## src/rtl/hash_auth_pkg.sv

```systemverilog
// hash_auth_pkg: shared types and constants for the hash authorisation
// controller.
//   state_t : controller FSM states (IDLE, RECV, DECIDE, LOCKED)
//   BYTE_W  : width of one hash byte
package hash_auth_pkg;

    localparam int BYTE_W = 8;

    typedef enum logic [1:0] {
        IDLE   = 2'd0,
        RECV   = 2'd1,
        DECIDE = 2'd2,
        LOCKED = 2'd3
    } state_t;

endpackage

```

## src/rtl/hash_auth_ctrl_lockout_timer.sv

```systemverilog
// lockout_timer: one-shot down-counter that times the lockout period.
// A start pulse loads LOCK_CYCLES-1. The counter then runs down to 0, one step per cycle.
//   clk, rst_n : clock, asynchronous active-low reset
//   start      : load the counter and go busy
//   busy       : counter is running (LOCK_CYCLES cycles after start)
//   last       : final busy cycle (counter at 0)
module lockout_timer #(
    parameter int LOCK_CYCLES = 1000
) (
    input  logic clk,
    input  logic rst_n,
    input  logic start,
    output logic busy,
    output logic last
);

    localparam int CW = (LOCK_CYCLES > 1) ? $clog2(LOCK_CYCLES) : 1;

    logic [CW-1:0] cnt;

    always_ff @(posedge clk or negedge rst_n) begin
        if (!rst_n) begin
            cnt  <= '0;
            busy <= 1'b0;
        end else if (start) begin
            cnt  <= CW'(LOCK_CYCLES - 1);
            busy <= 1'b1;
        end else if (busy) begin
            if (cnt == '0) begin
                busy <= 1'b0;
            end else begin
                cnt <= cnt - CW'(1);
            end
        end
    end

    assign last = busy & (cnt == '0);

endmodule

```

## src/rtl/hash_auth_ctrl.sv

```systemverilog
// hash_auth_ctrl: byte-serial hash authorisation controller.
// It compares a candidate hash, received one byte per handshake, against an
// enrolled template. It then issues a one-cycle grant/deny verdict.
// Optional lockout after MAX_TRIES consecutive failures is enabled by
// defining HASH_AUTH_LOCKOUT_EN.
//
// Handshake: a byte is transferred on a rising edge where in_valid and in_ready
// are both 1. in_ready is a registered Moore output and does not depend on in_valid.
//
// Ports:
//   clk, rst_n        : clock, asynchronous active-low reset
//   tpl_load/tpl_data : enrol template (byte 0 in the MSBs)
//   in_valid/in_byte/in_last/in_ready : candidate byte stream
//   result_valid      : one-cycle verdict strobe
//   granted           : verdict is match (0 unless result_valid)
//   locked            : lockout active
//   fail_cnt          : consecutive failures so far
//   dbg_state         : current FSM state (for observation)
module hash_auth_ctrl
    import hash_auth_pkg::*;
#(
    parameter int HASH_BYTES  = 4,
    parameter int MAX_TRIES   = 3,
    parameter int LOCK_CYCLES = 1000
) (
    input  logic                              clk,
    input  logic                              rst_n,
    input  logic                              tpl_load,
    input  logic [HASH_BYTES*BYTE_W-1:0]      tpl_data,
    input  logic                              in_valid,
    input  logic [BYTE_W-1:0]                 in_byte,
    input  logic                              in_last,
    output logic                              in_ready,
    output logic                              result_valid,
    output logic                              granted,
    output logic                              locked,
    output logic [$clog2(MAX_TRIES+1)-1:0]    fail_cnt,
    output logic [1:0]                        dbg_state
);

    localparam int IW = $clog2(HASH_BYTES + 1);
    localparam int FW = $clog2(MAX_TRIES + 1);
    localparam logic [IW-1:0] IDX_FULL = IW'(HASH_BYTES);
    localparam logic [FW-1:0] TRIES    = FW'(MAX_TRIES);
    localparam logic [FW-1:0] TRIES_M1 = FW'(MAX_TRIES - 1);

    state_t                         state;
    logic [HASH_BYTES*BYTE_W-1:0]   tpl;
    logic                           tpl_vld;
    logic [IW-1:0]                  idx;
    logic                           miss;
    logic                           len_err;

    logic [BYTE_W-1:0] tpl_byte;
    logic              accept;
    logic              load_ok;
    logic              in_range;
    logic              miss_nxt;
    logic              len_err_nxt;
    logic [IW-1:0]     idx_nxt;
    logic              verdict;

    // Template byte addressed by the current index. idx is 0 in IDLE, so the
    // first byte of an attempt always sees the template as it was before any
    // same-cycle tpl_load.
    always_comb begin
        tpl_byte = '0;
        for (int i = 0; i < HASH_BYTES; i++) begin
            if (idx == IW'(i)) begin
                tpl_byte = tpl[(HASH_BYTES-1-i)*BYTE_W +: BYTE_W];
            end
        end
    end

    assign accept   = in_valid & in_ready;
    assign load_ok  = tpl_load & ((state == IDLE) | (state == LOCKED));
    assign in_range = (idx != IDX_FULL);

    // Comparison state as it will be after this byte. The verdict is computed
    // from these values, so it can be registered on the cycle the last byte
    // is accepted.
    assign miss_nxt    = miss | (in_range & (in_byte != tpl_byte));
    assign len_err_nxt = len_err | ~in_range;
    assign idx_nxt     = in_range ? idx + IW'(1) : idx;
    assign verdict     = (tpl_vld | load_ok) & ~miss_nxt & ~len_err_nxt &
                         (idx_nxt == IDX_FULL);

    assign dbg_state = state;

`ifdef HASH_AUTH_LOCKOUT_EN
    logic lock_start;
    logic lock_busy;
    logic lock_last;

    assign lock_start = (state == DECIDE) & ~granted & (fail_cnt == TRIES_M1);

    lockout_timer #(
        .LOCK_CYCLES (LOCK_CYCLES)
    ) u_lockout_timer (
        .clk   (clk),
        .rst_n (rst_n),
        .start (lock_start),
        .busy  (lock_busy),
        .last  (lock_last)
    );
`else
    assign locked = 1'b0;
`endif

    always_ff @(posedge clk or negedge rst_n) begin
        if (!rst_n) begin
            state        <= IDLE;
            tpl          <= '0;
            tpl_vld      <= 1'b0;
            idx          <= '0;
            miss         <= 1'b0;
            len_err      <= 1'b0;
            in_ready     <= 1'b1;
            result_valid <= 1'b0;
            granted      <= 1'b0;
            fail_cnt     <= '0;
`ifdef HASH_AUTH_LOCKOUT_EN
            locked       <= 1'b0;
`endif
        end else begin
            if (load_ok) begin
                tpl     <= tpl_data;
                tpl_vld <= 1'b1;
            end

            case (state)
                IDLE, RECV: begin
                    if (accept) begin
                        idx     <= idx_nxt;
                        miss    <= miss_nxt;
                        len_err <= len_err_nxt;
                        if (in_last) begin
                            state        <= DECIDE;
                            in_ready     <= 1'b0;
                            result_valid <= 1'b1;
                            granted      <= verdict;
                        end else begin
                            state <= RECV;
                        end
                    end
                end

                DECIDE: begin
                    result_valid <= 1'b0;
                    granted      <= 1'b0;
                    // Clear here: both IDLE and LOCKED follow, and LOCKED only exits to IDLE.
                    idx          <= '0;
                    miss         <= 1'b0;
                    len_err      <= 1'b0;
                    if (granted) begin
                        fail_cnt <= '0;
                        state    <= IDLE;
                        in_ready <= 1'b1;
                    end else begin
`ifdef HASH_AUTH_LOCKOUT_EN
                        if (fail_cnt == TRIES_M1) begin
                            fail_cnt <= TRIES;
                            state    <= LOCKED;
                            locked   <= 1'b1;
                        end else begin
                            fail_cnt <= fail_cnt + FW'(1);
                            state    <= IDLE;
                            in_ready <= 1'b1;
                        end
`else
                        if (fail_cnt != TRIES) begin
                            fail_cnt <= fail_cnt + FW'(1);
                        end
                        state    <= IDLE;
                        in_ready <= 1'b1;
`endif
                    end
                end

                LOCKED: begin
`ifdef HASH_AUTH_LOCKOUT_EN
                    if (lock_last) begin
                        state    <= IDLE;
                        locked   <= 1'b0;
                        fail_cnt <= '0;
                        in_ready <= 1'b1;
                    end
`else
                    state    <= IDLE;
                    in_ready <= 1'b1;
`endif
                end

                default: begin
                    state    <= IDLE;
                    in_ready <= 1'b1;
                end
            endcase
        end
    end

endmodule
```

## config.mk

```make
export PLATFORM = ihp-sg13g2
export DESIGN_NAME = hash_auth_ctrl
export DESIGN_NICKNAME = d
export VERILOG_FILES = /design/src/rtl/hash_auth_pkg.sv /design/src/rtl/hash_auth_ctrl_lockout_timer.sv /design/src/rtl/hash_auth_ctrl.sv
export SDC_FILE = /design/constraint.sdc
export NUM_CORES = 1
export LEC_CHECK = 0
export ABC_AREA = 1
export BUFFER_PORTS_ARGS = -buffer_cell sg13g2_buf_2
export CAP_MARGIN = 20
export CORE_ASPECT_RATIO = 1.4
export CORE_MARGIN = 20
export CORE_UTILIZATION = 55
export CTS_BUF_LIST = sg13g2_buf_8 sg13g2_buf_16
export CTS_CLUSTER_SIZE = 5
export DETAILED_ROUTE_END_ITERATION = 7
export PLACE_DENSITY_LB_ADDON = 0.25
export SETUP_SLACK_MARGIN = 0.5
export SLEW_MARGIN = 40
export SYNTH_ARGS = -nofsm -noshare
export SYNTH_HDL_FRONTEND = slang
export SYNTH_SLANG_ARGS = --single-unit
export TNS_END_PERCENT = 5
```

## constraint.sdc

```tcl
create_clock -name clk -period 1.46 [get_ports clk]
set_input_delay 0.073 -clock clk [delete_from_list [all_inputs] [get_ports clk]]
set_output_delay 0.073 -clock clk [all_outputs]
set_load 0.03 [all_outputs]
```

## ihp-sg13g2_excerpts/config.mk

```make
# Some lines of ihp-sg13g2/config.mk
# A value set with ?= is a default, which the design's own settings replace.
export DONT_USE_CELLS += \
sg13g2_lgcp_1 \
sg13g2_sighold \
sg13g2_slgcp_1 \
sg13g2_dfrbp_2
export IO_PLACER_V ?= Metal2
export IO_PLACER_H ?= Metal3
export CORE_MARGIN ?= 17.5
export PLACE_DENSITY ?= 0.65
export MIN_ROUTING_LAYER    ?= Metal2
export MAX_ROUTING_LAYER    ?= Metal5
```

## ihp-sg13g2_excerpts/tech.lef

```lef
# Some lines of ihp-sg13g2/lef/sg13g2_tech.lef
LAYER Metal2
  TYPE ROUTING ;
  DIRECTION VERTICAL ;
  PITCH 0.48 ;
  WIDTH 0.20 ;
END Metal2
LAYER Metal3
  TYPE ROUTING ;
  DIRECTION HORIZONTAL ;
  PITCH 0.42 ;
  WIDTH 0.20 ;
END Metal3
LAYER Metal4
  TYPE ROUTING ;
  DIRECTION VERTICAL ;
  PITCH 0.48 ;
  WIDTH 0.20 ;
END Metal4
LAYER Metal5
  TYPE ROUTING ;
  DIRECTION HORIZONTAL ;
  PITCH 0.42 ;
  WIDTH 0.20 ;
END Metal5
# Some lines of ihp-sg13g2/lef/sg13g2_stdcell.lef
SITE CoreSite
  CLASS CORE ;
  SIZE 0.48 BY 3.78 ;
END CoreSite
```

## ihp-sg13g2_excerpts/setRC.tcl

```tcl
# Some lines of ihp-sg13g2/setRC.tcl
# kohm/um and pF/um, for estimates until the routed wires are extracted.
set_layer_rc -layer Metal2 -resistance 2.53519E-03 -capacitance 1.69121E-04
set_layer_rc -layer Metal3 -resistance 1.54329E-03 -capacitance 1.82832E-04
set_layer_rc -layer Metal4 -resistance 6.31424E-04 -capacitance 1.66454E-04
set_layer_rc -layer Metal5 -resistance 6.84051E-04 -capacitance 8.57431E-05
set_wire_rc -signal -resistance 2.07259E-03 -capacitance 1.73072E-04
set_wire_rc -clock -resistance 2.48603E-03 -capacitance 1.44812E-04
```

## ihp-sg13g2_excerpts/cells.lib

```liberty
/* Excerpt of the cell library that the flow read, with its values unchanged. Cells: for some kinds
   of gate, the type with the most total area after synthesis of run 1. It also covers part of the
   worst setup path after synthesis of run 1. Delay tables are given for some arcs of that path.
   Further tables are examples, with their first few index points only. Everything else is left out.
   */
/* ihp-sg13g2/lib/sg13g2_stdcell_typ_1p20V_25C.lib */
library (sg13g2_stdcell_typ_1p20V_25C) {
  delay_model : table_lookup;
  capacitive_load_unit (1,pf);
  leakage_power_unit : "1pW";
  time_unit : "1ns";
  voltage_unit : "1V";
  input_threshold_pct_fall : 50;
  input_threshold_pct_rise : 50;
  nom_temperature : 25;
  nom_voltage : 1.2;
  output_threshold_pct_fall : 50;
  output_threshold_pct_rise : 50;
  slew_lower_threshold_pct_fall : 20;
  slew_lower_threshold_pct_rise : 20;
  slew_upper_threshold_pct_fall : 80;
  slew_upper_threshold_pct_rise : 80;
  operating_conditions (sg13g2_stdcell_typ_1p20V_25C) {
    process : 1;
    temperature : 25;
    voltage : 1.2;
  }
  power_lut_template (POWER_7x7ds1) {
    variable_1 : input_transition_time;
    variable_2 : total_output_net_capacitance;
  }
  lu_table_template (TIMING_DELAY_7x7ds1) {
    variable_1 : input_net_transition;
    variable_2 : total_output_net_capacitance;
  }
  power_lut_template (passive_POWER_7x1ds1) {
    variable_1 : input_transition_time;
  }
  cell (sg13g2_dfrbpq_1) {
    area : 48.9888;
    cell_leakage_power : 510.516;
    pin (Q) {
      direction : "output";
      function : "IQ";
      timing () {
        related_pin : "CLK";
        timing_sense : non_unate;
        timing_type : rising_edge;
        cell_fall (TIMING_DELAY_7x7ds1) {
          index_1 ("0.0186, 0.0966, 0.174, 0.3294, 0.6408, 1.263, 2.5074");
          index_2 ("0.001, 0.0234, 0.039, 0.0648, 0.108, 0.18, 0.3");
          values ( \
            "0.154285, 0.209118, 0.243731, 0.300859, 0.396453, 0.555453, 0.820278", \
            "0.191894, 0.246853, 0.281603, 0.338701, 0.434144, 0.593605, 0.857955", \
            "0.217177, 0.272107, 0.306819, 0.363899, 0.459339, 0.618299, 0.883161", \
            "0.253708, 0.308658, 0.343414, 0.400468, 0.495945, 0.654813, 0.919667", \
            "0.304544, 0.359502, 0.394272, 0.451322, 0.546755, 0.705678, 0.97054", \
            "0.373717, 0.428682, 0.463415, 0.520528, 0.615938, 0.774976, 1.03977", \
            "0.460282, 0.51517, 0.549932, 0.607023, 0.702482, 0.861511, 1.12629" \
          );
        }
      }
    }
    pin (CLK) {
      direction : "input";
      capacitance : 0.00276968;
      rise_capacitance : 0.00296935;
      fall_capacitance : 0.00253673;
      internal_power () {
        rise_power (passive_POWER_7x1ds1) {
          index_1 ("0.0186, 0.0966");
          values ( \
            "0.0110468, 0.0106605" \
          );
        }
      }
    }
    pin (D) {
      direction : "input";
      capacitance : 0.00141962;
      rise_capacitance : 0.00140953;
      fall_capacitance : 0.00142972;
    }
    pin (RESET_B) {
      direction : "input";
      capacitance : 0.00508666;
      rise_capacitance : 0.00509659;
      fall_capacitance : 0.00507838;
    }
    ff (IQ,IQN) {
      clear : "RESET_B'";
      clocked_on : "CLK";
      next_state : "D";
    }
  }
  cell (sg13g2_inv_1) {
    area : 5.4432;
    cell_leakage_power : 63.0032;
    pin (Y) {
      direction : "output";
      function : "!(A)";
    }
    pin (A) {
      direction : "input";
      capacitance : 0.00286745;
      rise_capacitance : 0.0029192;
      fall_capacitance : 0.00281571;
    }
  }
  cell (sg13g2_mux2_1) {
    area : 18.144;
    cell_leakage_power : 246.339;
    pin (X) {
      direction : "output";
      function : "(!S*A0)+(S*A1)";
      internal_power () {
        related_pin : "S";
        rise_power (POWER_7x7ds1) {
          index_1 ("0.0186, 0.0966, 0.174");
          index_2 ("0.001, 0.0234");
          values ( \
            "0.00907677, 0.00945737", \
            "0.00898543, 0.00934673", \
            "0.00895423, 0.00924473" \
          );
        }
      }
    }
    pin (A0) {
      direction : "input";
      capacitance : 0.00278055;
      rise_capacitance : 0.00282301;
      fall_capacitance : 0.00273808;
    }
    pin (A1) {
      direction : "input";
      capacitance : 0.00288461;
      rise_capacitance : 0.0029269;
      fall_capacitance : 0.00284232;
    }
    pin (S) {
      direction : "input";
      capacitance : 0.00505031;
      rise_capacitance : 0.00509659;
      fall_capacitance : 0.00500403;
    }
  }
  cell (sg13g2_nand2_1) {
    area : 7.2576;
    cell_leakage_power : 81.2456;
    pin (Y) {
      direction : "output";
      function : "!(A*B)";
    }
    pin (A) {
      direction : "input";
      capacitance : 0.00288593;
      rise_capacitance : 0.00292764;
      fall_capacitance : 0.00284422;
    }
    pin (B) {
      direction : "input";
      capacitance : 0.00297812;
      rise_capacitance : 0.00309603;
      fall_capacitance : 0.0028602;
    }
  }
  cell (sg13g2_nand2_2) {
    area : 10.8864;
    pin (Y) {
      direction : "output";
      function : "!(A*B)";
      timing () {
        related_pin : "B";
        timing_sense : negative_unate;
        timing_type : combinational;
        cell_rise (TIMING_DELAY_7x7ds1) {
          index_1 ("0.0186, 0.0966, 0.174, 0.3294, 0.6408, 1.263, 2.5074");
          index_2 ("0.001, 0.0468, 0.078, 0.1296, 0.216, 0.36, 0.6");
          values ( \
            "0.0246127, 0.0903247, 0.133784, 0.205462, 0.325464, 0.525477, 0.858124", \
            "0.0487727, 0.133504, 0.17829, 0.250165, 0.370137, 0.570481, 0.902809", \
            "0.0611994, 0.168046, 0.21761, 0.292105, 0.412426, 0.612261, 0.945095", \
            "0.0776601, 0.22231, 0.28416, 0.370306, 0.49817, 0.700453, 1.03333", \
            "0.0970966, 0.301209, 0.384331, 0.496352, 0.649772, 0.871069, 1.21215", \
            "0.117837, 0.402762, 0.52099, 0.672913, 0.87744, 1.15228, 1.53852", \
            "0.135257, 0.528177, 0.697817, 0.918504, 1.20165, 1.57283, 2.06489" \
          );
        }
      }
    }
    pin (A) {
      direction : "input";
      capacitance : 0.00559162;
      rise_capacitance : 0.00568422;
      fall_capacitance : 0.00549903;
    }
    pin (B) {
      direction : "input";
      capacitance : 0.00571313;
      rise_capacitance : 0.00595231;
      fall_capacitance : 0.00547395;
    }
  }
  cell (sg13g2_nor2_1) {
    area : 7.2576;
    cell_leakage_power : 82.9235;
    pin (Y) {
      direction : "output";
      function : "!(A+B)";
    }
    pin (A) {
      direction : "input";
      capacitance : 0.00304068;
      rise_capacitance : 0.00301218;
      fall_capacitance : 0.00306918;
    }
    pin (B) {
      direction : "input";
      capacitance : 0.00291906;
      rise_capacitance : 0.00299277;
      fall_capacitance : 0.00284534;
    }
  }
  cell (sg13g2_nor2_2) {
    area : 10.8864;
    pin (Y) {
      direction : "output";
      function : "!(A+B)";
      timing () {
        related_pin : "A";
        timing_sense : negative_unate;
        timing_type : combinational;
        cell_fall (TIMING_DELAY_7x7ds1) {
          index_1 ("0.0186, 0.0966, 0.174, 0.3294, 0.6408, 1.263, 2.5074");
          index_2 ("0.001, 0.0234, 0.039, 0.0648, 0.108, 0.18, 0.3");
          values ( \
            "0.0236448, 0.0508169, 0.0683908, 0.097183, 0.145152, 0.224997, 0.357875", \
            "0.0488899, 0.091966, 0.11369, 0.145627, 0.195128, 0.275196, 0.407952", \
            "0.0630889, 0.119788, 0.147083, 0.184969, 0.24015, 0.323685, 0.457255", \
            "0.0821447, 0.160538, 0.196736, 0.246165, 0.313683, 0.409898, 0.552432", \
            "0.107761, 0.21851, 0.269656, 0.336558, 0.427792, 0.549322, 0.718819", \
            "0.140389, 0.295625, 0.369342, 0.466302, 0.592059, 0.759088, 0.979223", \
            "0.180284, 0.392225, 0.497334, 0.637543, 0.821696, 1.05597, 1.36156" \
          );
        }
      }
    }
    pin (A) {
      direction : "input";
      capacitance : 0.00580332;
      rise_capacitance : 0.0057576;
      fall_capacitance : 0.00584904;
    }
    pin (B) {
      direction : "input";
      capacitance : 0.00560432;
      rise_capacitance : 0.00575112;
      fall_capacitance : 0.00545751;
    }
  }
}
```

Word level (Yosys, flattened, before mapping)
Cells that the tools add are included.
{ "op_classes": {"n_div": 0, "mux": 25, "multipliers": 0, "shifts": 0, "n_addsub": 2, "n_lt_le_gt_ge": 0, "n_bitwise": 13, "eq_ne": 12, "n_reduce_logical": 10} }
{ "ops": {"columns": ["operator", "count"], "rows": [
  ["$mux W8", 4],
  ["$pmux W1 S2", 5],
  ["$mux W1", 8],
  ["$mux W2", 4],
  ["$ne A8 B8 Y1", 1],
  ["$and A1 B1 Y1", 6],
  ["$eq A3 B2 Y1 const B", 2],
  ["$mux W3", 2],
  ["$ne A2 B2 Y1 const B", 3],
  ["$pmux W3 S2", 1],
  ["$reduce_and A2 Y1", 3],
  ["$eq A2 B2 Y1 const B", 2],
  ["$or A1 B1 Y1", 4],
  ["$pmux W2 S2", 1],
  ["$reduce_bool A2 Y1", 2],
  ["$reduce_or A2 Y1", 2],
  ["$add A3 B1 Y3 const B", 1],
  ["$eq A3 B1 Y1 const B", 1],
  ["$eq A3 B3 Y1 const B", 1],
  ["$logic_not A3 Y1", 1],
  ["$ne A3 B3 Y1 const B", 1],
  ["$not A1 Y1", 3],
  ["$reduce_and A3 Y1", 1],
  ["$add A2 B1 Y2 const B", 1],
  ["other kinds (2)", 2]
]} }
{ "word_totals": {"ff_bits": 45, "input_bits": 45, "ramBits": 0, "mem_bits_ro": 0, "latch_bits": 0, "output_inout_bits": 8, "n_memories": 0} }

Longest topological paths before layout
Gate-level depths: netlist of run 1.
{ "depth": {"ltp_word": 15, "mapped_depth": 14} }

Least setup slack after synthesis of run 1
Ideal clock, no wire load.
{ "synth_path": {"kind": "register to register", "from": "register idx[2]", "to": "register granted", "n_path_buf": 0, "path_slack_ns": 0.320, "required_ns": 1.343, "arrival_time_ns": 1.022, "stages_incl_launch_ff": 14, "cell_sequence": "dfrbpq_1 > inv_8 > nand3_1 > nor2b_2 > nor2_2 > nand2_2 > nand2_2 > nand2_2 > nand2_2 > nor2_2 > nand2_2 > nand2_2 > nand3_1 > nand2_1"} }
{ "synth_via": {"elab_chain_cells": 15, "elab_cells_between_ends": 25, "classes_between": "add/sub: 1; eq/ne: 6; mux: 8; bitwise: 9; reduce/logical: 1"} }
{ "synth_rtl": {"columns": ["element", "line", "rtl"], "rows": [
  ["from (decl)", "hash_auth_ctrl.sv:50", "logic [IW-1:0] idx;"],
  ["from (signal assigned)", "hash_auth_ctrl.sv:134", "idx <= idx_nxt;"],
  ["$logic_not A3 Y1", "hash_auth_ctrl.sv:69", "if (idx == IW'(i)) begin"],
  ["$mux W8 (4 in series)", "hash_auth_ctrl.sv:69", null],
  ["$ne A8 B8 Y1", "hash_auth_ctrl.sv:82", "assign miss_nxt = miss | (in_range & (in_byte != tpl_byte));"],
  ["$and A1 B1 Y1", "hash_auth_ctrl.sv:82", null],
  ["$or A1 B1 Y1", "hash_auth_ctrl.sv:82", null],
  ["$not A1 Y1", "hash_auth_ctrl.sv:85", "assign verdict = (tpl_vld | load_ok) & ~miss_nxt & ~len_err_nxt &"],
  ["$and A1 B1 Y1 (2 in series)", "hash_auth_ctrl.sv:85", null],
  ["$and A1 B1 Y1 (*)", "hash_auth_ctrl.sv:85", null],
  ["$mux W1 (*)", "hash_auth_ctrl.sv:137", "if (in_last) begin"],
  ["$mux W1 (*)", "hash_auth_ctrl.sv:133", "if (accept) begin"],
  ["$pmux W1 S2 (*)", "hash_auth_ctrl.sv:131", "case (state)"],
  ["to (signal assigned)", "hash_auth_ctrl.sv:141", "granted <= verdict;"],
  ["to (decl)", "hash_auth_ctrl.sv:35", "output logic granted,"]
]} }
Every way passes the cells marked *; elsewhere a longest branch is shown, timed or not. The select of a mux whose other input is x is not followed.
A chain may end at the register's enable or synchronous reset.

Final worst setup path of run 1
{ "layout_path": {"from": "register idx[1]", "to": "register granted"} }
Same word-level chain as after synthesis.

Use of the excerpt's cells after synthesis of run 1
{ "synth_cells_by_type": {"columns": ["lib_cell", "count", "total_area_um2"], "rows": [
  ["dfrbpq_1", 45, 2204.5],
  ["mux2_1", 31, 562.5],
  ["nand2_1", 39, 283.0],
  ["nand2_2", 14, 152.4],
  ["nor2_1", 18, 130.6],
  ["inv_1", 16, 87.1],
  ["nor2_2", 7, 76.2],
  ["other types (20)", 71, 705.7],
  ["total", 241, 4202.0]
]} }

Slew, load and delay along the worst setup path after synthesis of run 1
Ideal clock, no wire load.
{ "synth_launch": {"kind": "register to register", "launch_clock_arrival_ns": 0.0000} }
{ "synth_arcs": {"columns": ["lib_cell", "pins", "edges", "in_slew_ns", "load_pF", "cell_delay_ns", "out_arrival_ns"], "rows": [
  ["dfrbpq_1", "CLK->Q", "rise->fall", 0.0000, 0.0482, 0.2551, 0.2551],
  ["inv_8", "A->Y", "fall->rise", 0.1525, 0.0245, 0.0495, 0.3046],
  ["nand3_1", "A->Y", "rise->fall", 0.0414, 0.0227, 0.1868, 0.4913],
  ["nor2b_2", "A->Y", "fall->rise", 0.2129, 0.0058, 0.0845, 0.5759],
  ["nor2_2", "A->Y", "rise->fall", 0.0723, 0.0084, 0.0536, 0.6294],
  ["nand2_2", "B->Y", "fall->rise", 0.0344, 0.0057, 0.0366, 0.6661],
  ["nand2_2", "A->Y", "rise->fall", 0.0279, 0.0055, 0.0404, 0.7065],
  ["nand2_2", "A->Y", "fall->rise", 0.0308, 0.0060, 0.0309, 0.7374],
  ["nand2_2", "B->Y", "rise->fall", 0.0374, 0.0058, 0.0502, 0.7875],
  ["nor2_2", "A->Y", "fall->rise", 0.0402, 0.0057, 0.0603, 0.8478],
  ["nand2_2", "A->Y", "rise->fall", 0.0469, 0.0055, 0.0460, 0.8938],
  ["nand2_2", "A->Y", "fall->rise", 0.0342, 0.0060, 0.0319, 0.9256],
  ["nand3_1", "A->Y", "rise->fall", 0.0404, 0.0028, 0.0626, 0.9882],
  ["nand2_1", "A->Y", "fall->rise", 0.0562, 0.0014, 0.0342, 1.0224]
]} }
{ "synth_capture": {"arrival_time_ns": 1.0224, "required_ns": 1.3425, "path_slack_ns": 0.3201} }

==> results.md, run 1 <==
* Vias at 1782
* Pins over their fanout limit at 0
* Later-pin clock latency in the skew report at 170 ps
* Synthesized area per cell at 17.44 sq um
* Final #Nets at between 300 and 400
* Pwr/cell area at roughly 990 nW/um^2
* Reg2reg setup slack at roughly 240 ps
* Initial core utilization at 0.5822
* Port Buf Inserts at 51
* First-pass DRT Iterations at 4
* WS Path Type: register to register
* RSZ-0062 raised after global routing: yes
* R2r startpoint: idx[1]
* Well Taps at 0
* IO Count at 53
* Final Cell Area at around 5200 sq um
* GRT Residual Overflow at 0
* Diode count at 0
* CTS tree: done
* Clock-pin slew on the worst setup and hold paths at 30 ps
* Number of global-route vias before repair at roughly 1800
* Share of cells above drive strength 1 at 0.3304
* FF+latch count, synth at 45
* First-pass GRT wire length at 11560 um
* Cells on worst reg2reg path at 12
* Initial antenna violation count at 0
* Slowest CP cell: dfrbpq_2
* Core ar. at just over 7000 sq um
* H-tree Lvls at 3
* Hold Crit Class: input pin to register
* Final-report setup violation count at 0
* Status: finished, final reports clean
* Slowest stage delay, CP at approximately 210 ps
* Die W at between 100 and 150 um
* Clk sink count at 45
* Die Height at approximately 140 um
* Detail Route Antenna Nets at 0
* Placed cell areas at 4752 sq um
* Final min period at 1220 ps
* Final wirelength at 7538 um
* HPWL Detailed at about 6000 um
* Max_cap viols at 0
* CP Cell Sequence: buf_1 > nor3_2 > nand2_1 > nand2_2 > nor2_2 > xnor2_1 > nand2_2 > nor2_2 > nand2_2 > nand2_2 > nand3_1 > nand2_1
* Worst-Margin Slew at around 240 ps
* Worst setup EP type: register
* Seq/Total Area, Yosys at 0.5246
* Peak VDD IR at 12250 uV
* Vias per inst at between 5 and 6
* Placer Congestion at around 0.50
* Slew HR at 0.9029
* Worst EP required at between 1500 and 2000 ps
* Tot GR Track Use at 0.06772
* Max Slew Vio Count at 0
* Worst setup SP type: register
* Synth Cell Area at approximately 4200 sq um
* Hold Crit Depth at 2
* Hold Fails Final Rpt at 0
* # DRC at 0
* FP Rows at 26
* Die area at 16330 sq um
* TritonCTS Buffers at 9
* Arrival @ worst endpoint at ~1300 ps
* Pleak at approximately 170 nW
* Post-route clock skew at 3.039 ps
* Max clock buf depth at 2
* Synthesized net count at roughly 290
* Hold Crit Start: in_last
* Most frequent CP cell: nand2_2
* Largest net degree at the start of global routing at 9
* Yosys warns at 1
* Initial DRC Count at approximately 110
* Sum Neg Setup Slack at 0 ps
* Routed wire length per instance at approximately 22 um
* Hold EP: dbg_state[0]
* CTS root buf: buf_8
* Netlist cell types at 27
* Reg2Reg Capture Point: granted
* Fin crit share at 0.8355
* Mapped Cells at roughly 240
* Worst Path Max Fanout at 6
* Layout area overhead at 24.05%
* Max frequency at 819.8 MHz
-- how the worst max path moves through the flow --
stage / start / end / slack, ps / depth (start not counted)
global placement: idx[0] / granted / 210 / 12
detailed placement: idx[0] / granted / 180 / 12
floorplan: idx[2] / granted / 370 / 13
global route: idx[1] / granted / 110 / 12
finish: idx[1] / granted / 240 / 12
CTS: idx[0] / granted / 280 / 12
-- registers in the layout, indices dropped and copies added, names as in the netlist --
register / cells
dbg_state: 2
fail_cnt: 2
granted: 1
idx: 3
in_ready: 1
len_err: 1
miss: 1
result_valid: 1
tpl: 32
tpl_vld: 1
-- worst max-delay path, delay by kind of cell, from the launching register on --
kind	cells	cell delay, ps
XOR/XNOR	1	90
buffers and inverters	1	90
flip-flops	1	210
AND/OR/NAND/NOR	10	700
-- power by group --
part	internal, mW	switching (mW)
Sequential	2.44	0.262
Combinational	0.886	0.819
Clock	0.467	0.304
Total	3.80	1.39
-- Yosys cell counts --
library cell | number | area (sq um)
tielo | 1 | 7.258
nand3_1 | 17 | 154.2
inv_8 | 1 | 18.14
a21o_1 | 2 | 25.40
nor4_1 | 1 | 10.89
buf_2 | 5 | 45.36
nand2_1 | 39 | 283.0
nor2b_2 | 3 | 38.10
nor2_1 | 18 | 130.6
nor2b_1 | 9 | 81.65
xor2_1 | 2 | 29.03
nand2b_1 | 1 | 9.072
nor2_2 | 7 | 76.20
inv_2 | 2 | 14.52
inv_4 | 1 | 10.89
inv_1 | 16 | 87.09
dfrbpq_1 | 45 | 2204
nor3_2 | 2 | 32.66
xnor2_1 | 1 | 14.52
o21ai_1 | 7 | 63.50
nand2_2 | 14 | 152.4
nand3b_1 | 1 | 12.70
a22oi_1 | 3 | 32.55
mux2_1 | 31 | 562.5
buf_1 | 2 | 14.52
a21oi_1 | 6 | 54.43
nor3_1 | 4 | 36.29
-- layout by cell type, fill, tap and decap left out, types with 2 or more instances in the layout --
cell type | synthesis | routed
a21oi_1 | 6 | 6
mux2_1 | 31 | 31
nor2b_1 | 9 | 9
buf_2 | 5 | 57
nand2_2 | 14 | 20
nor3_1 | 4 | 4
dfrbpq_1 | 45 | 41
xor2_1 | 2 | 2
nand2_1 | 39 | 33
buf_1 | 2 | 25
o21ai_1 | 7 | 7
inv_4 | 1 | 2
buf_8 | 0 | 12
a21o_1 | 2 | 2
nor2b_2 | 3 | 3
dfrbpq_2 | 0 | 4
nand3_1 | 17 | 17
nor2_2 | 7 | 8
nor2_1 | 18 | 17
a22oi_1 | 3 | 3
inv_1 | 16 | 23
nor3_2 | 2 | 2
-- cells by family after synthesis --
group	Yosys count	synth area share
other	1	0.001727
and+or+nand+nor	116	0.2422
muxes	31	0.1339
DFF	45	0.5246
buffers and inverters	27	0.04534
xor gates and xnor gates	3	0.01036
AOI/OAI and AO/OA	18	0.04186
-- timing repair --
item / CTS / global route
endpoints found under the setup margin: 35 / 36
hold buffers: 0 / 0
setup buffers: 7 / 10
pin swaps: 6 / 15
gates resized for setup: 4 / 8
-- per-stage QoR --
stage,instances,worst slack [ps],hold slack (ps),utilization,total power [mW]
after global placement,303,208.1,237.1,0.6584,4.203
after floorplan,241,368.2,152.0,-,3.823
final,336,240.1,60.23,0.7222,5.183
after detailed placement,303,184.0,237.7,0.6584,4.231
after CTS,326,276.3,51.66,0.7029,5.065
after global routing,336,112.7,48.98,0.7222,5.465
-- cell type report --
type | count | area (sq um)
tie cells | 1 | 7.258
fillers | 321 | 2005
clock inverters | 7 | 38.10
multi-input cells | 168 | 1825
repair buffers | 86 | 783.8
inverters | 20 | 134.3
flip-flops and latches | 45 | 2212
clock buffers | 9 | 212.3
-- per-layer routing --
layer / up-vias / wire length (um) / share of wire / track usage
Metal5: - / 6 / 0.00080 / 0
Metal3: 42 / 3041 / 0.40 / 0.1008
Metal4: 4 / 290 / 0.038 / 0.004174
Metal1: 1010 / - / - / -
Metal2: 726 / 4200 / 0.56 / 0.1756
(Power assumes the default switching activity.)
==> run 2, diff against run 1 <==
ABC_AREA = 0   (was 1)
CORE_UTILIZATION = 49   (was 55)
clock period = 1.1 ns   (was 1.46 ns; I/O delays follow)
==> run 2 against run 1 <==
Effect of this change: the flow now finishes with violations (setup timing); die area grew 4.0%; first-iteration DRC count shrank 25%; sequential share of layout area grew 0.35 points; setup slack lost 340 ps; clock power rose by 34%; critical path depth is 5 lower; worst hold slack better by 2.8 ps; synthesized area fell by 5.7%; highest routed layer is now Metal4.
==> results.md, run 2 <==
* Fin crit share at 1.092
* Initial antenna violation count at 0
* Regs by FF count: tpl x32, idx x3
* Area contributors post-synth: dfrbpq_1 (56%), mux2_1 (15%), mux4_1 (7.7%), o21ai_1 (2.3%), buf_8 (1.8%)
* Hold Crit Class: input pin to async pin
* Yosys top cell area share at 0.5563
* Netlist cell types at 27
* Switch share at 0.1541
* First-pass GRT wire length at about 12000 um
* Tot GR Track Use at 0.06427
* # DRC at 0
* Failing checks: setup timing
* FP Rows at 27
* Pwr/cell area at just over 700 nW/um^2
* Most frequent cell after synthesis: dfrbpq_1
* Post-route clock skew at roughly 2.6 ps
* Pins over their fanout limit at 0
* Seq/Total Area, Yosys at 0.5563
* Arrival @ worst endpoint at ~1300 ps
* Max Slew Vio Count at 0
* RSZ-0062 raised after global routing: yes
* Synthesized area per cell at between 20 and 25 sq um
* IO Count at 53
* Mapped Cells at 170
* Worst Path Max Fanout at 6
* GRT Residual Overflow at 0
* Share of cells above drive strength 1 at 0.3822
* Cell Int Power at between 3 and 4 mW
* Initial DRC Count at 80
* Pleak at just over 200 nW
* HPWL Detailed at just over 6000 um
* Initial core utilization at 0.5120
* Peak VDD IR at around 8100 uV
* Hold WS at approximately 63 ps
* Combinational Power Share at 0.086
* Number of global-route vias before repair at 1722
* Final min period at between 1000 and 1500 ps
* Status: finished with violations
* Worst setup EP type: register
* Clk sink count at between 40 and 50
* Die W at around 120 um
* Layout area overhead at 30.68%
* TritonCTS Buffers at 9
* Sequential cell area at approximately 2200 sq um
* Slew HR at 0.8990
* Final design utilization at 0.6690
* Max clock buf depth at 2
* Worst-Margin Slew at 253.2 ps
* FF+latch count, synth at 45
* WS Path Type: register to register
* Top post-synthesis cells by count: dfrbpq_1 (45), mux2_1 (32), o21ai_1 (10)
* Largest net degree at the start of global routing at 9
* Routed wire length per instance at ~29 um
* Later-pin clock latency in the skew report at 180 ps
* Port Buf Inserts at about 50
* Yosys warns at 1
* Main synth FF type: dfrbpq_1
* Max_cap viols at 0
* CTS root buf: buf_8
* Flop pwr share at 0.636
* Clock share of power at 0.279
* Final-report setup violation count at 2
* Fillers at 360
* Worst EP required at ~1200 ps
* Final wirelength at 7588 um
* Max frequency at roughly 830 MHz
* Vias at approximately 1600
* Largest Register: tpl
* Detail Route Antenna Nets at 0
* CTS tree: done
* Diode count at 0
* Synth Cell Area at between 3000 and 4000 sq um
* Largest register FFs at 32
* Most common cell after layout, fill and taps aside: buf_2
* Synthesized net count at about 220
* Die area at around 17000 sq um
* Final #Nets at 300
* Hold Fails Final Rpt at 0
* Multi-input combinational cell area at around 1600 sq um
* Area leader, netlist: dfrbpq_1
* Psw at between 500 and 600 uW
* Placer Congestion at around 0.53
* First-pass DRT Iterations at 4
* Clock-pin slew on the worst setup and hold paths at 30 ps
* Worst setup margin at -100.8 ps
* H-tree Lvls at 3
* Most frequent cells in the layout: buf_2 (50), dfrbpq_1 (39), mux2_1 (32)
* Well Taps at 0
* Die Height at approximately 150 um
* Post-Place Worst Slack at -95.51 ps
* Core ar. at 7740 sq um
* Vias per inst at 6.085
* Worst setup SP type: register
-- run 2: layout make-up --
class | count | area share
clock inverters | 6 | 0.006307
flip-flops and latches | 45 | 0.4278
clock buffers | 9 | 0.04100
tie cells | 1 | 0.001402
inverters | 8 | 0.009460
repair buffers | 83 | 0.1987
multi-input cells | 107 | 0.3153
-- run 2: metal layers --
layer   global-route usage  up-vias  wire (um)
Metal3             0.09168       20       2936
Metal2              0.1768      717       4546
Metal4                   0        0        106
Metal5                   0        -          0
Metal1                   -      839          -
-- run 2: logic make-up (layout without fill, tap and decap cells) --
group           after synthesis  count (layout)  synth area share
flops                        45              45            0.5563
other cells                   1               1          0.001832
simple gates                 42              42            0.1003
buf+inv                      17             106           0.05128
mux                          40              40            0.2234
compound gates               20              20           0.04852
xor+xnor                      5               5           0.01832
-- run 2: power groups by stage --
stage | clock network (mW) | logic, mW | registers (mW)
2_1_floorplan | 0 | 0.161 | 2.34
3_3_place_gp | 0 | 0.259 | 2.36
3_5_place_dp | 0 | 0.271 | 2.36
4_1_cts | 1.04 | 0.314 | 2.34
5_1_grt | 1.10 | 0.337 | 2.35
6_report | 1.03 | 0.315 | 2.34
-- run 2: what timing repair did --
action	4_1_cts	5_1_grt
setup buffers	3	1
hold buffers	0	0
hold endpoints to repair	0	0
gates resized for setup	38	12
pin swaps	18	12
endpoints found under the setup margin	46	48
-- run 2: stage by stage --
step	setup TNS, ps	power, mW	instance area, sq um	std cells
after global routing	-294.5	3.785	5178	259
after floorplan	-335.7	2.497	3988	170
final	-151.3	3.683	5178	259
after detailed placement	-152.8	2.630	4558	240
after CTS	-148.1	3.701	5100	258
after global placement	-107.4	2.618	4558	240
-- run 2: path summary, 6_finish.rpt --
check	to	cells past startpoint	startpoint	slack, ps
setup / recovery	granted	7	idx[1]	-100
min in group clk	tpl[27]	2	tpl_data[27]	70
max in group asynchronous	fail_cnt[1]	3	rst_n	550
setup reg to reg	granted	7	idx[1]	-100
hold / removal	tpl[2]	1	rst_n	60
hold reg to reg	tpl_vld	1	tpl_vld	290
-- run 2: critical path: stages, from the launching register on --
cell and delay, ps:
dfrbpq_2 200, buf_8 90, mux4_1 260, o21ai_1 110, a22oi_1 100, o21ai_1 50
and4_1 170, a21o_1 110
==> run 3, diff against run 2 <==
ABC_AREA = 1   (was 0)
CORE_UTILIZATION = 50   (was 49)
==> run 3 against run 2 <==
Effect of this change: the flow still finishes with violations (setup timing); critical path type unchanged; setup slack worse by 32 ps; register-to-register slack worse by 30 ps; maximum frequency down 2.6%; core utilization up 1.0 points; routed wire length up 4.4%.
==> results.md, run 3 (same netlist as run 1, synthesis figures left out) <==
* Status: finished with violations
* Failing checks: setup timing
* CTS tree: done
* First-pass GRT wire length at roughly 12000 um
* Pwr/cell area at 1312 nW/um^2
* Hold Fails Final Rpt at 0
* Largest net degree at the start of global routing at 9
* Hold buffer count at cts at 0
* Detail Route Antenna Nets at 0
* Worst-Margin Slew at around 230 ps
* H-tree Lvls at 3
* Clock share of power at 0.147
* Reg2reg setup slack at -130 ps
* Worst Path Max Fanout at 7
* Vias per inst at approximately 5.4
* Die Height at ~150 um
* Max Slew Vio Count at 0
* Flop pwr share at 0.514
* Final min period at 1233 ps
* Psw at approximately 1.9 mW
* Peak VDD IR at between 15000 and 20000 uV
* Core ar. at between 7000 and 8000 sq um
* Clk sink count at 45
* WS Path Type: register to register
* Die area at between 15000 and 20000 sq um
* Regs by FF count: tpl x32, idx x3
* Number of global-route vias before repair at around 1900
* Slew HR at 0.9087
* Multi-input combinational cell area at ~1800 sq um
* Most frequent cells in the layout: buf_2 (60), dfrbpq_1 (40), nand2_1 (35)
* Sequential cell area at around 2200 sq um
* Switch share at 0.2659
* Max frequency at about 800 MHz
* IO Count at 53
* Routed wire length per instance at 23.17 um
* Initial antenna violation count at 0
* Final design utilization at 0.6791
* Final #Nets at 382
* Well Taps at 0
* CP Cell Sequence: nor2_2 > buf_1 > nand3_1 > nand2_1 > nor2_1 > xor2_1 > nand2_2 > nor2_2 > nand2_2 > nand2_2 > nand3_1 > nand2_1
* Final-report setup violation count at 2
* Total power draw at between 7 and 8 mW
* Placer Congestion at slightly above 0.5
* Port Buf Inserts at a little over 50
* Pins over their fanout limit at 0
* Clock-pin slew on the worst setup and hold paths at about 30 ps
* # DRC at 0
* Worst setup EP type: register
* CTS root buf: buf_8
* First-pass DRT Iterations at 4
* Max_cap viols at 0
* Final Cell Area at 5356 sq um
* Fin crit share at 1.120
* Pleak at 197.4 nW
* Worst setup margin at -132.5 ps
* TritonCTS Buffers at 9
* Hold Crit Class: input pin to register
* Post-route clock skew at roughly 1.7 ps
* Initial DRC Count at 76
* Cell Int Power at between 5 and 6 mW
* Fillers at a little under 400
* Most common cell after layout, fill and taps aside: buf_2
* FP Rows at 27
* Worst EP required at roughly 1200 ps
* GRT Residual Overflow at 0
* Tot GR Track Use at 0.06531
* Later-pin clock latency in the skew report at 170 ps
* Share of cells above drive strength 1 at 0.3772
* Vias at ~1900
* Die W at roughly 120 um
* Worst setup SP type: register
* Slowest CP cell: dfrbpq_2
* Final wirelength at between 7000 and 8000 um
* Slowest stage delay, CP at between 200 and 300 ps
* Combinational Power Share at 0.339
* Largest register FFs at 32
* Max clock buf depth at 2
* Diode count at 0
* RSZ-0062 raised after global routing: yes
* Most frequent CP cell: nand2_2
* Initial core utilization at 0.5328
* Placed cell areas at approximately 4900 sq um
* Arrival @ worst endpoint at ~1300 ps
* Largest Register: tpl
* Layout area overhead at 27.46%
* HPWL Detailed at 6542 um
-- run 3: changes by cell type in the layout (fill, tap and decap cells not counted), sizes merged, moves of 4 or more --
cell / previous run / this run
nand2: 4 / 53
nor2: 7 / 25
inv: 14 / 27
nand3: 7 / 17
nor2b: 2 / 12
buf: 92 / 101
mux4: 8 / 0
nand3b: 5 / 1
-- run 3: layout make-up --
| class | instances | share of cell area |
|---|---|---|
| multi-input combinational | 168 | 0.3445 |
| clock buffer | 9 | 0.03963 |
| tie | 1 | 0.001355 |
| timing repair buffer | 92 | 0.1687 |
| clock inverter | 7 | 0.007114 |
| sequential | 45 | 0.4133 |
| inverter | 20 | 0.02541 |
-- run 3: layer usage --
layer   vias up  wire [um]  part of all wire  global-route usage
Metal5        -          0                 0                   0
Metal2      788       4733              0.60              0.1916
Metal3       44       2880              0.36             0.08452
Metal4        0        309             0.039                   0
Metal1     1023          -                 -                   -
-- run 3: critical path: cells and delay by family (launching register included) --
family,cells,cell delay [ps]
AND/OR/NAND/NOR,10,670
XOR/XNOR,1,90
flip-flops,1,250
buffers and inverters,1,110
-- run 3: final timing paths --
kind / from / end / cells after the start
min: in_last / dbg_state[0] / 2
min in group asynchronous: rst_n / tpl[2] / 1
max: idx[2] / granted / 12
max in group asynchronous: rst_n / tpl[11] / 3
min reg2reg: tpl_vld / tpl_vld / 1
max reg2reg: idx[2] / granted / 12
-- run 3: per-stage QoR --
step                hold WS, ps  instances  setup slack [ps]  TNS [ps]
finish                    54.95        342            -132.5    -208.1
global placement          223.7        321            -98.08    -153.3
CTS                       46.93        340            -120.2    -207.6
detailed placement        229.5        321            -143.7    -240.2
global route              51.66        342            -200.3    -371.5
floorplan                 134.0        241             8.216         0
-- run 3: what timing repair did --
| item | 4_1_cts | 5_1_grt |
|---|---|---|
| pin swaps | 7 | 8 |
| setup buffers | 3 | 2 |
| gates resized for setup | 10 | 21 |
| endpoints found under the setup margin | 45 | 47 |
-- run 3: power by group through the flow --
stage / combinational, mW / clock [mW] / sequential, mW
after CTS: 2.28 / 1.04 / 3.63
after detailed placement: 2.19 / 0 / 3.64
after floorplan: 1.53 / 0 / 3.57
final: 2.38 / 1.03 / 3.61
after global placement: 2.15 / 0 / 3.62
after global routing: 2.60 / 1.12 / 3.68
